--- config.mk ---
export PLATFORM = ihp-sg13g2
export DESIGN_NAME = display_share_ctrl
export DESIGN_NICKNAME = d
export VERILOG_FILES = /design/src/rtl/display_pkg.sv /design/src/rtl/rr_arbiter.sv /design/src/rtl/display_share_ctrl.sv
export SDC_FILE = /design/constraint.sdc
export NUM_CORES = 1
export LEC_CHECK = 0
export ABC_AREA = 1
export BUFFER_PORTS_ARGS = -buffer_cell sg13g2_buf_2
export CAP_MARGIN = 20
export CELL_PAD_IN_SITES_DETAIL_PLACEMENT = 0
export CELL_PAD_IN_SITES_GLOBAL_PLACEMENT = 1
export CORE_UTILIZATION = 35
export CTS_CLUSTER_SIZE = 5
export DETAILED_ROUTE_END_ITERATION = 16
export HOLD_SLACK_MARGIN = 0.12
export MAX_ROUTING_LAYER = Metal4
export PLACE_DENSITY = 0.78
export SETUP_SLACK_MARGIN = 0.05
export SYNTH_ARGS = -nofsm -noshare
export SYNTH_HDL_FRONTEND = slang
export SYNTH_SLANG_ARGS = --single-unit
--- constraint.sdc ---
create_clock -name clk -period 2.97 [get_ports clk]
set_input_delay 0.297 -clock clk [delete_from_list [all_inputs] [get_ports clk]]
set_output_delay 0.297 -clock clk [all_outputs]
set_load 0.01 [all_outputs]
--- src/rtl/display_pkg.sv ---
// Shared types and constants for the seven-segment display subsystem.
package display_pkg;

  localparam int unsigned CLK_HZ      = 12_000_000;
  localparam int unsigned HOLD_CYCLES = CLK_HZ;

  typedef enum logic [1:0] {
    IDLE = 2'd0,
    LOAD = 2'd1,
    SHOW = 2'd2
  } share_state_t;

  // Active-low digit anode enables used by display_four_digits
  localparam logic [3:0] DIGIT_EN_NONE = 4'b1111;
  localparam logic [3:0] DIGIT_EN_0    = 4'b1110;
  localparam logic [3:0] DIGIT_EN_1    = 4'b1101;
  localparam logic [3:0] DIGIT_EN_2    = 4'b1011;
  localparam logic [3:0] DIGIT_EN_3    = 4'b0111;

endpackage

--- src/rtl/rr_arbiter.sv ---
// Combinational round-robin picker: first requester at or above ptr (wrapping),
// skipping any requester set in exclude.
module rr_arbiter #(
  parameter int unsigned N     = 3,
  parameter int unsigned PTR_W = 2
) (
  input  logic [N-1:0]     req,
  input  logic [PTR_W-1:0] ptr,
  input  logic [N-1:0]     exclude,
  output logic [N-1:0]     pick,
  output logic             pick_valid
);

  logic [N-1:0] masked;
  logic [N-1:0] rot;
  logic [N-1:0] rot_pick;
  logic         found;

  // Rotate so ptr lands at bit 0, take the lowest set bit, rotate back
  always_comb begin
    masked   = req & ~exclude;
    rot      = N'({masked, masked} >> ptr);
    rot_pick = '0;
    found    = 1'b0;
    for (int i = 0; i < int'(N); i++) begin
      if (rot[i] && !found) begin
        rot_pick[i] = 1'b1;
        found       = 1'b1;
      end
    end
    pick       = N'(({rot_pick, rot_pick} << ptr) >> N);
    pick_valid = |masked;
  end

endmodule

--- src/rtl/display_share_ctrl.sv ---
// Time-shares the four-digit display between requesters with a minimum hold
// per grant and round-robin rotation at the end of each hold.
module display_share_ctrl
  import display_pkg::*;
#(
  parameter int unsigned NUM_REQ     = 3,
  parameter int unsigned VALUE_W     = 16,
  parameter int unsigned HOLD_CYCLES = display_pkg::HOLD_CYCLES
) (
  input  logic                       clk,
  input  logic                       reset,
  input  logic [NUM_REQ-1:0]         req,
  input  logic [NUM_REQ*VALUE_W-1:0] req_value,
  output logic                       start_signal,
  output logic [VALUE_W-1:0]         input_value,
  output logic [NUM_REQ-1:0]         grant,
  output logic                       busy
);

  localparam int unsigned PTR_W = (NUM_REQ > 1) ? $clog2(NUM_REQ) : 1;
  localparam int unsigned CNT_W = $clog2(HOLD_CYCLES);
  localparam logic [CNT_W-1:0] HOLD_LOAD = CNT_W'(HOLD_CYCLES - 1);

  share_state_t       state_q, state_d;
  logic [CNT_W-1:0]   cnt_q, cnt_d;
  logic [PTR_W-1:0]   ptr_q, ptr_d;
  logic [NUM_REQ-1:0] grant_q, grant_d;
  logic [VALUE_W-1:0] value_q, value_d;
  logic               start_q, start_d;
  logic               busy_q, busy_d;

  logic [NUM_REQ-1:0] excl;
  logic [NUM_REQ-1:0] pick;
  logic               pick_valid;
  logic [PTR_W-1:0]   pick_idx;
  logic [PTR_W-1:0]   next_ptr;
  logic [VALUE_W-1:0] pick_val;
  logic [VALUE_W-1:0] owner_val;
  logic               owner_req;

  // Only the end-of-hold decision excludes the current owner
  assign excl = (state_q == SHOW) ? grant_q : '0;

  rr_arbiter #(
    .N     (NUM_REQ),
    .PTR_W (PTR_W)
  ) u_arb (
    .req        (req),
    .ptr        (ptr_q),
    .exclude    (excl),
    .pick       (pick),
    .pick_valid (pick_valid)
  );

  // One-hot decode of winner and current owner into index and values
  always_comb begin
    pick_idx  = '0;
    pick_val  = '0;
    owner_val = '0;
    owner_req = 1'b0;
    for (int i = 0; i < int'(NUM_REQ); i++) begin
      if (pick[i]) begin
        pick_idx = PTR_W'(i);
        pick_val = req_value[i*VALUE_W +: VALUE_W];
      end
      if (grant_q[i]) begin
        owner_val = req_value[i*VALUE_W +: VALUE_W];
        owner_req = req[i];
      end
    end
    next_ptr = (pick_idx == PTR_W'(NUM_REQ - 1)) ? '0 : pick_idx + PTR_W'(1);
  end

  always_comb begin
    state_d = state_q;
    cnt_d   = cnt_q;
    ptr_d   = ptr_q;
    grant_d = grant_q;
    value_d = value_q;
    start_d = 1'b0;
    busy_d  = busy_q;

    unique case (state_q)
      IDLE: begin
        if (pick_valid) begin
          state_d = LOAD;
          start_d = 1'b1;
          grant_d = pick;
          busy_d  = 1'b1;
          value_d = pick_val;
          ptr_d   = next_ptr;
        end
      end
      LOAD: begin
        cnt_d   = HOLD_LOAD;
        state_d = SHOW;
      end
      SHOW: begin
        if (cnt_q != '0) begin
          cnt_d = cnt_q - CNT_W'(1);
          if (owner_req) value_d = owner_val;
        end else if (pick_valid) begin
          state_d = LOAD;
          start_d = 1'b1;
          grant_d = pick;
          value_d = pick_val;
          ptr_d   = next_ptr;
        end else if (owner_req) begin
          cnt_d   = HOLD_LOAD;
          value_d = owner_val;
        end else begin
          state_d = IDLE;
          grant_d = '0;
          busy_d  = 1'b0;
        end
      end
      default: state_d = IDLE;
    endcase
  end

  always_ff @(posedge clk or posedge reset) begin
    if (reset) begin
      state_q <= IDLE;
      cnt_q   <= '0;
      ptr_q   <= '0;
      grant_q <= '0;
      value_q <= '0;
      start_q <= 1'b0;
      busy_q  <= 1'b0;
    end else begin
      state_q <= state_d;
      cnt_q   <= cnt_d;
      ptr_q   <= ptr_d;
      grant_q <= grant_d;
      value_q <= value_d;
      start_q <= start_d;
      busy_q  <= busy_d;
    end
  end

  assign start_signal = start_q;
  assign input_value  = value_q;
  assign grant        = grant_q;
  assign busy         = busy_q;

endmodule

==> results of run 1 <==
## critical path: stages, from the launching register on
cell and delay [ns]:
dfrbpq_1 0.23, nor2_2 0.09, nand3_1 0.15, nor2_2 0.09, nand2b_2 0.08, nor2_2 0.07, nand2b_2 0.08, nor2_2 0.08
nand2b_2 0.08, nor2_2 0.12, nand2_2 0.09, nor2b_2 0.08, nand3_1 0.14, nand2_2 0.13, buf_1 0.13, buf_1 0.17
buf_1 0.20, nand2_1 0.09, nand2_1 0.04, nand2_1 0.05, nand2_1 0.04
## where the power goes
group	internal, mW	total, mW	switching (mW)
registers	0.849	0.849	0
clock network	0.119	0.272	0.152
logic	0.0330	0.0780	0.0449
total	1.00	1.20	0.197
## flip-flops by register name, indices dropped and copies added, names as in the netlist
register,cells
ptr_q,2
grant,3
state_q,2
input_value,16
start_signal,1
cnt_q,24
busy,1
## metal layers
| layer | global-route usage, % | up-vias | wire [um] |
|---|---|---|---|
| Metal4 | 0 | 0 | 361 |
| Metal5 | - | - | 0 |
| Metal3 | 11.5 | 83 | 7190 |
| Metal2 | 17.6 | 1766 | 8200 |
| Metal1 | - | 2125 | - |
## per-stage QoR
stage               std cells  cell area [sq um]  power (mW)
floorplan                 577               6710       0.896
CTS                       681               7600        1.21
finish                    681               7600        1.20
global route              681               7600        1.25
detailed placement        665               7430       0.939
global placement          665               7430       0.938
## how the worst min path moves through the flow
stage	from	to	cells after the start	slack, ns
floorplan	cnt_q[13]	cnt_q[13]	2	0.27
global placement	cnt_q[13]	cnt_q[13]	2	0.29
detailed placement	busy	busy	2	0.30
CTS	cnt_q[13]	cnt_q[13]	2	0.30
global route	cnt_q[23]	cnt_q[23]	2	0.33
finish	busy	busy	2	0.31
## cells by family after synthesis
kind of cell	share of synthesized area, %
buffers and inverters	8.68
AOI/OAI and AO/OA	10.9
DFF	35.8
and+or+nand+nor	44.7
## layout by cell type, fill, tap and decap left out, drive strengths merged
cell type,n
and2,3
buf,131
a22oi,14
a21oi,24
nand2b,10
nor2b,5
nand3,104
o21ai,40
nor2,24
nand2,206
inv,58
dfrbpq,49
or2,1
nand3b,1
nor3,9
nor4,2
## cell type report
cell class	instances	share of cell area (%)
clock inverter	7	0.501
sequential	49	31.6
clock buffer	9	1.72
timing repair buffer	122	13.4
multi-input combinational	443	49.1
inverter	51	3.70
==> flow_metrics.tcl, run 1 <==
set metrics [dict create \
    status "finished clean" \
    hpwl_mm 13.0 \
    cap_violations 0 \
    antenna_found_initial 0 \
    critPathLaunch "cnt_q[0]" \
    cp-end-kind "flip-flop" \
    initial_core_util_pct 35.8 \
    synth_common_cells "nand2_1, nand3_1, dfrbpq_1, inv_1, o21ai_1" \
    drt-vias-per-instance 5.84 \
    synthesis.yosys.warnings 1 \
    reg2reg_to "input_value[10]" \
    worst_pin_slew_ns 0.327 \
    io-pin-count 74 \
    clk_path_buf_depth 2 \
    fillers 1267 \
    final_util_pct 40.5 \
    regArea_sq_mm 0.00240 \
    start_kind "flip-flop" \
    grt_pass1_wl_mm 25.4 \
    fin_skew_ns 0.00408 \
    max-slew-margin-rel_pct 86.9 \
    finalHoldViolCount 0 \
    dieWidth_um 173 \
    cts_tree "built" \
    min_period_over_period_pct 78.7 \
    wl_per_cell_um 23.1 \
    cp_data_arrival_time_ns 2.46 \
    ys_top_cells_by_area "dfrbpq_1, nand2_1, nand3_1, o21ai_1, inv_1" \
    route.detailed.drc 0 \
    powerDensity_mw_per_mm2 158 \
    ys_ff_latch 49 \
    drtIter0Drc 173 \
    dr.pass1.iters 4 \
    cts_setup_buffers 0 \
    ys_seq_area_share_pct 35.8 \
    grt.overflow.total 0 \
    worst_slack_ns 0.633 \
    finalMaxSlewViolations 0 \
    ff2ff_setup_slack_ns 0.63 \
    grt_pass1_vias 4046 \
    tns_ns 0 \
    clock-sinks 49 \
    yosysTopAreaCell "dfrbpq_1" \
    avgSynthCellArea_sq_um 11.6 \
    wl_mm 15.7 \
    taps 0 \
    gp_congestion 0.663 \
    multi_input_area_sq_mm 0.00373 \
    nets 729 \
    setup-violations-final 0 \
    crit_fanout 8 \
    hold_buffers 0 \
    synth_area_sq_mm 0.00671 \
    synth_top_cell_area_share_pct 35.8 \
    rows 36 \
    clk_pin_slew_ns 0.05 \
    cts_resized 0 \
    die_h_um 173 \
    cts_made_buffers 9 \
    fin_hold_ws_ns 0.307 \
    synth_ff_type "dfrbpq_1" \
    path_class "flip-flop to flip-flop" \
    portBuffers 73 \
    vdd_drop_max_mv 6.66 \
    drive_gt1_share_pct 16.0 \
    netlist_instances 577 \
    num_vias 3974 \
    drv_fanout 0 \
    core_area_sq_mm 0.0187 \
    die_area_sq_mm 0.0301 \
    insertion_delay_ns 0.24 \
    synthesis.nets 630 \
    grt_use_total_pct 9.89 \
    synth.distinct_cells 24 \
    ant_nets 0 \
    areaGrowthSynthToFinish_pct 13.2 \
    diodes 0 \
    fmax_mhz 428 \
    rsz0062_at_grt "no" \
    required_ns 3.09 \
    reg2reg_depth 20 \
    cp-endpoint "input_value[10]" \
    grt_max_degree 9 \
    root_buffer "buf_4" \
    leakage_nw 715 \
    fin_crit_ns 2.34 \
    dpl_worst_slack_ns 0.660 \
    holdCritPathClass "flip-flop to flip-flop" \
    r2r_start "cnt_q[0]" \
    cts_max_level 3 \
    yosysMostFrequentCell "nand2_1" \
]
Note: power is estimated with default switching activity, not from simulation.
==> inputs of run 2 (changes only) <==
Clock period 2.97 ns to 2.4 ns, I/O delays scaled along.
==> flow_metrics.tcl, run 2 (same netlist as run 1, synthesis figures left out) <==
set metrics [dict create \
    status "finished clean" \
    critPathSlowestCell "dfrbpq_1" \
    cp_data_arrival_time_ns 2.24 \
    total_power_mw 1.49 \
    dr.pass1.iters 4 \
    r2r_start "cnt_q[0]" \
    worst_pin_slew_ns 0.327 \
    grt_use_total_pct 10.1 \
    cts_tree "built" \
    regArea_sq_mm 0.00240 \
    grt_pass1_vias 4185 \
    num_vias 3975 \
    nets 731 \
    rows 36 \
    cts_made_buffers 9 \
    min_period_over_period_pct 88.2 \
    gp_congestion 0.667 \
    reg2reg_depth 19 \
    grt_pass1_wl_mm 26.1 \
    setup-violations-final 0 \
    portBuffers 73 \
    finalHoldViolCount 0 \
    initial_core_util_pct 35.8 \
    clock-sinks 49 \
    finalMaxSlewViolations 0 \
    largest_reg_flops 24 \
    cts_max_level 3 \
    insertion_delay_ns 0.24 \
    cp-end-kind "flip-flop" \
    crit_fanout 8 \
    grt_max_degree 9 \
    clk_path_buf_depth 2 \
    ff2ff_setup_slack_ns 0.28 \
    path_class "flip-flop to flip-flop" \
    fmax_mhz 473 \
    io-pin-count 74 \
    fin_crit_ns 2.12 \
    holdCritPathClass "input pin to asynchronous set/reset pin" \
    powerDensity_mw_per_mm2 196 \
    drtIter0Drc 197 \
    dieWidth_um 173 \
    multi_input_area_sq_mm 0.00373 \
    path_buf_inv 2 \
    root_buffer "buf_4" \
    cap_violations 0 \
    core_area_sq_mm 0.0187 \
    grt.overflow.total 0 \
    die_area_sq_mm 0.0301 \
    taps 0 \
    wl_per_cell_um 23.5 \
    cp_common_cell "nor2_2" \
    antenna_found_initial 0 \
    drt-vias-per-instance 5.82 \
    drive_gt1_share_pct 16.4 \
    leakage_nw 713 \
    route.detailed.drc 0 \
    hold_buffers 0 \
    diodes 0 \
    layout_commonest_cell "nand2_1" \
    rsz0062_at_grt "no" \
    drv_fanout 0 \
    fin_skew_ns 0.00420 \
    mostFrequentLayoutCells "nand2_1, nand3_1, buf_2" \
    critical-path-top-delay-family "simple AND/OR/NAND/NOR gates" \
    vdd_drop_max_mv 7.46 \
    ant_nets 0 \
    reg2reg_to "input_value[0]" \
    cp_cell_sequence "nor2_2 > nand3_1 > nor2_2 > nand2b_2 > nor2_2 > nand2b_2 > nor2_2 > nand2b_2 > nor2_2 > nand2_2 > nor2b_2 > nand3_1 > nand2_2 > buf_1 > buf_2 > nand2_1 > nand2_1 > nand2_1 > nand2_1" \
    required_ns 2.52 \
    start_kind "flip-flop" \
    hpwl_mm 13.1 \
    regMostFlops "cnt_q" \
    clk_pin_slew_ns 0.05 \
    areaGrowthSynthToFinish_pct 13.5 \
    wl_mm 16.1 \
    fillers 1284 \
    die_h_um 173 \
    slowest_delay_ns 0.22 \
    max-slew-margin-rel_pct 87.0 \
    tns_ns 0 \
]
run 2: layer usage:
layer	part of all wire [%]	global-route usage, %	vias up	routed length, um
Metal2	52	17.4	1799	8390
Metal1	-	-	2119	-
Metal4	1.7	0.105	0	278
Metal5	0	-	-	0
Metal3	46	12.2	57	7410
run 2: final cells by class:
cell class | instances | area share [%]
clock buffers | 9 | 1.71
multi-input cells | 443 | 48.9
clock inverters | 7 | 0.500
inverters | 51 | 3.74
flip-flops and latches | 49 | 31.5
repair buffers | 124 | 13.6
run 2: how the worst max path moves through the flow:
stage / start / endpoint / depth (start not counted)
after floorplan: cnt_q[0] / cnt_q[0] / 19
after global placement: cnt_q[0] / input_value[9] / 19
after detailed placement: cnt_q[0] / input_value[0] / 19
after CTS: cnt_q[0] / input_value[0] / 19
after global routing: cnt_q[0] / grant[0] / 18
final: cnt_q[0] / input_value[0] / 19
run 2: worst reg2reg max path: cells and delay by family, from the launching register on:
kind | cells | stage delay (ns)
buffers and inverters | 2 | 0.30
DFF | 1 | 0.22
and+or+nand+nor | 17 | 1.48
run 2: through the flow:
step / hold WS (ns) / utilization [%] / area [sq um] / instances / worst slack, ns
floorplan: 0.274 / - / 6710 / 577 / 0.625
global placement: 0.291 / 39.6 / 7420 / 664 / 0.388
detailed placement: 0.293 / 39.6 / 7420 / 664 / 0.257
CTS: 0.285 / 40.5 / 7590 / 680 / 0.234
global route: 0.280 / 40.7 / 7620 / 683 / 0.0600
finish: 0.291 / 40.7 / 7620 / 683 / 0.284
run 2: report_power, final:
group / internal [mW] / switching, mW
sequential: 1.05 / 0
clock: 0.147 / 0.195
combinational: 0.0410 / 0.0572
run 2: repair_timing:
action / in CTS / in global routing
endpoints found under the setup margin: 0 / 15
setup buffers: 0 / 3
gates resized for setup: 0 / 3
==> inputs of run 3 (changes only) <==
Settings changed: CELL_PAD_IN_SITES_DETAIL_PLACEMENT 0 to 2, CELL_PAD_IN_SITES_GLOBAL_PLACEMENT 1 to 2, CORE_UTILIZATION 35 to 34, PLACE_DENSITY 0.78 to 0.92.
==> flow_metrics.tcl, run 3 (same netlist as run 1, synthesis figures left out) <==
set metrics [dict create \
    start_kind "flip-flop" \
    r2r_start "cnt_q[0]" \
    fmax_mhz 455 \
    routed-wl-metal4_um 598 \
    core_area_sq_mm 0.0191 \
    tns_ns 0 \
    critPathLaunch "cnt_q[0]" \
    finalMaxSlewViolations 0 \
    fin_hold_ws_ns 0.300 \
    wl_metal3_mm 8.15 \
    path_buf_inv 2 \
    setup-violations-final 0 \
    ff2ff_setup_slack_ns 0.20 \
    dr.pass1.iters 4 \
    finalHoldViolCount 0 \
    regMostFlops "cnt_q" \
    leakage_nw 718 \
    cts_max_level 3 \
    drv_fanout 0 \
    hpwl_mm 16.3 \
    reg2reg_to "input_value[7]" \
    cp-end-kind "flip-flop" \
    portBuffers 73 \
    gp_congestion 0.551 \
    wl_mm 20.1 \
    vdd_drop_max_mv 7.60 \
    slowest_delay_ns 0.21 \
    cp_common_cell "nor2_2" \
    rsz0062_at_grt "no" \
    largest_reg_flops 24 \
    cts_made_buffers 9 \
    nets 739 \
    top_usage_layer "Metal2" \
    fin_crit_ns 2.20 \
    grt_use_total_pct 12.1 \
    diodes 0 \
    grt_pass1_vias 4464 \
    min_period_over_period_pct 91.5 \
    worst_pin_slew_ns 0.334 \
    critPathSlowestCell "dfrbpq_2" \
    metal3_usage_pct 12.2 \
    initial_core_util_pct 35.2 \
    cp_cell_sequence "nor2_2 > nand3_1 > nor2_2 > nand2b_2 > nor2_2 > nand2b_2 > nor2_2 > nand2b_2 > nor2_2 > nand2_2 > nor2b_2 > nand3_1 > nand2_2 > buf_4 > buf_4 > nand2_1 > nand2_1 > nand2_1 > nand2_1" \
    cp-endpoint "input_value[7]" \
    dieWidth_um 176 \
    cp.depth 19 \
    cap_violations 0 \
    drtIter0Drc 216 \
    crit_fanout 8 \
    die_h_um 176 \
    clock-sinks 49 \
    layout_commonest_cell "nand2_1" \
    fin_skew_ns 0.00438 \
    metal2_usage_pct 24.0 \
    cp_data_arrival_time_ns 2.25 \
    root_buffer "buf_8" \
    metal4_usage_pct 0 \
    grt.overflow.total 0 \
    max-slew-margin-rel_pct 86.7 \
    route.detailed.drc 0 \
    areaGrowthSynthToFinish_pct 15.9 \
    worst_slack_ns 0.203 \
    cts_tree "built" \
    ant_nets 0 \
    drt-vias-per-instance 6.17 \
    insertion_delay_ns 0.18 \
    wl_per_cell_um 29.1 \
    status "finished clean" \
    clk_path_buf_depth 2 \
    reg2reg_depth 19 \
    powerDensity_mw_per_mm2 215 \
    critical-path-top-delay-family "simple AND/OR/NAND/NOR gates" \
    grt_max_degree 9 \
    required_ns 2.46 \
    holdCritPathClass "flip-flop to flip-flop" \
    clk_pin_slew_ns 0.03 \
    final_util_pct 40.8 \
    rows 36 \
    drive_gt1_share_pct 16.9 \
    io-pin-count 74 \
    antenna_found_initial 0 \
    metal2_length_mm 11.4 \
    taps 0 \
    grt_pass1_wl_mm 31.1 \
    die_area_sq_mm 0.0308 \
    fillers 1395 \
    mostFrequentLayoutCells "nand2_1, nand3_1, buf_2" \
    num_vias 4265 \
    path_class "flip-flop to flip-flop" \
    dpl_worst_slack_ns 0.0742 \
]
run 3: changes by cell type in the layout (fill, tap and decap cells not counted):
cell | previous run | this run
buf_8 | 0 | 9
buf_4 | 9 | 3
buf_1 | 48 | 53
dfrbpq_1 | 49 | 47
dfrbpq_2 | 0 | 2
inv_2 | 1 | 2
inv_4 | 1 | 0
run 3: metal layers:
metal | share of wire [%] | up-vias
Metal5 | 0 | -
Metal4 | 3.0 | 0
Metal3 | 40 | 77
Metal2 | 57 | 2044
Metal1 | - | 2144
run 3: area by class of cell:
class / instances / area [sq um] / area share (%)
clock buffer: 9 / 212 / 2.73
sequential: 49 / 2400 / 30.9
inverter: 51 / 281 / 3.61
clock inverter: 7 / 38.1 / 0.490
multi-input combinational: 443 / 3730 / 47.9
timing repair buffer: 132 / 1120 / 14.4
run 3: per-stage QoR:
| step | instances | cell area [sq um] | total power, mW |
|---|---|---|---|
| after floorplan | 577 | 6710 | 1.11 |
| after global placement | 667 | 7440 | 1.16 |
| after detailed placement | 667 | 7440 | 1.17 |
| after CTS | 683 | 7700 | 1.68 |
| after global routing | 691 | 7780 | 1.72 |
| final | 691 | 7780 | 1.67 |
run 3: timing repair:
| item | CTS | global route |
|---|---|---|
| hold buffers | 0 | 0 |
| pin swaps | 0 | 4 |
| setup buffers | 0 | 8 |
| endpoints found under the setup margin | 8 | 38 |
| resized for setup | 2 | 9 |
run 3: power breakdown:
part           switching (mW)  internal [mW]
clock                   0.229          0.285
sequential                  0           1.06
combinational          0.0621         0.0410
total                   0.291           1.38
run 3: worst min-delay path: stages (launching register included):
cell and delay [ns]:
dfrbpq_1 0.18, nand2_1 0.04, o21ai_1 0.04
run 3: worst min-delay path by stage:
stage	startpoint	to	cells after the start
floorplan	cnt_q[13]	cnt_q[13]	2
global placement	busy	busy	2
detailed placement	busy	busy	2
CTS	busy	busy	2
global route	busy	busy	2
finish	busy	busy	2
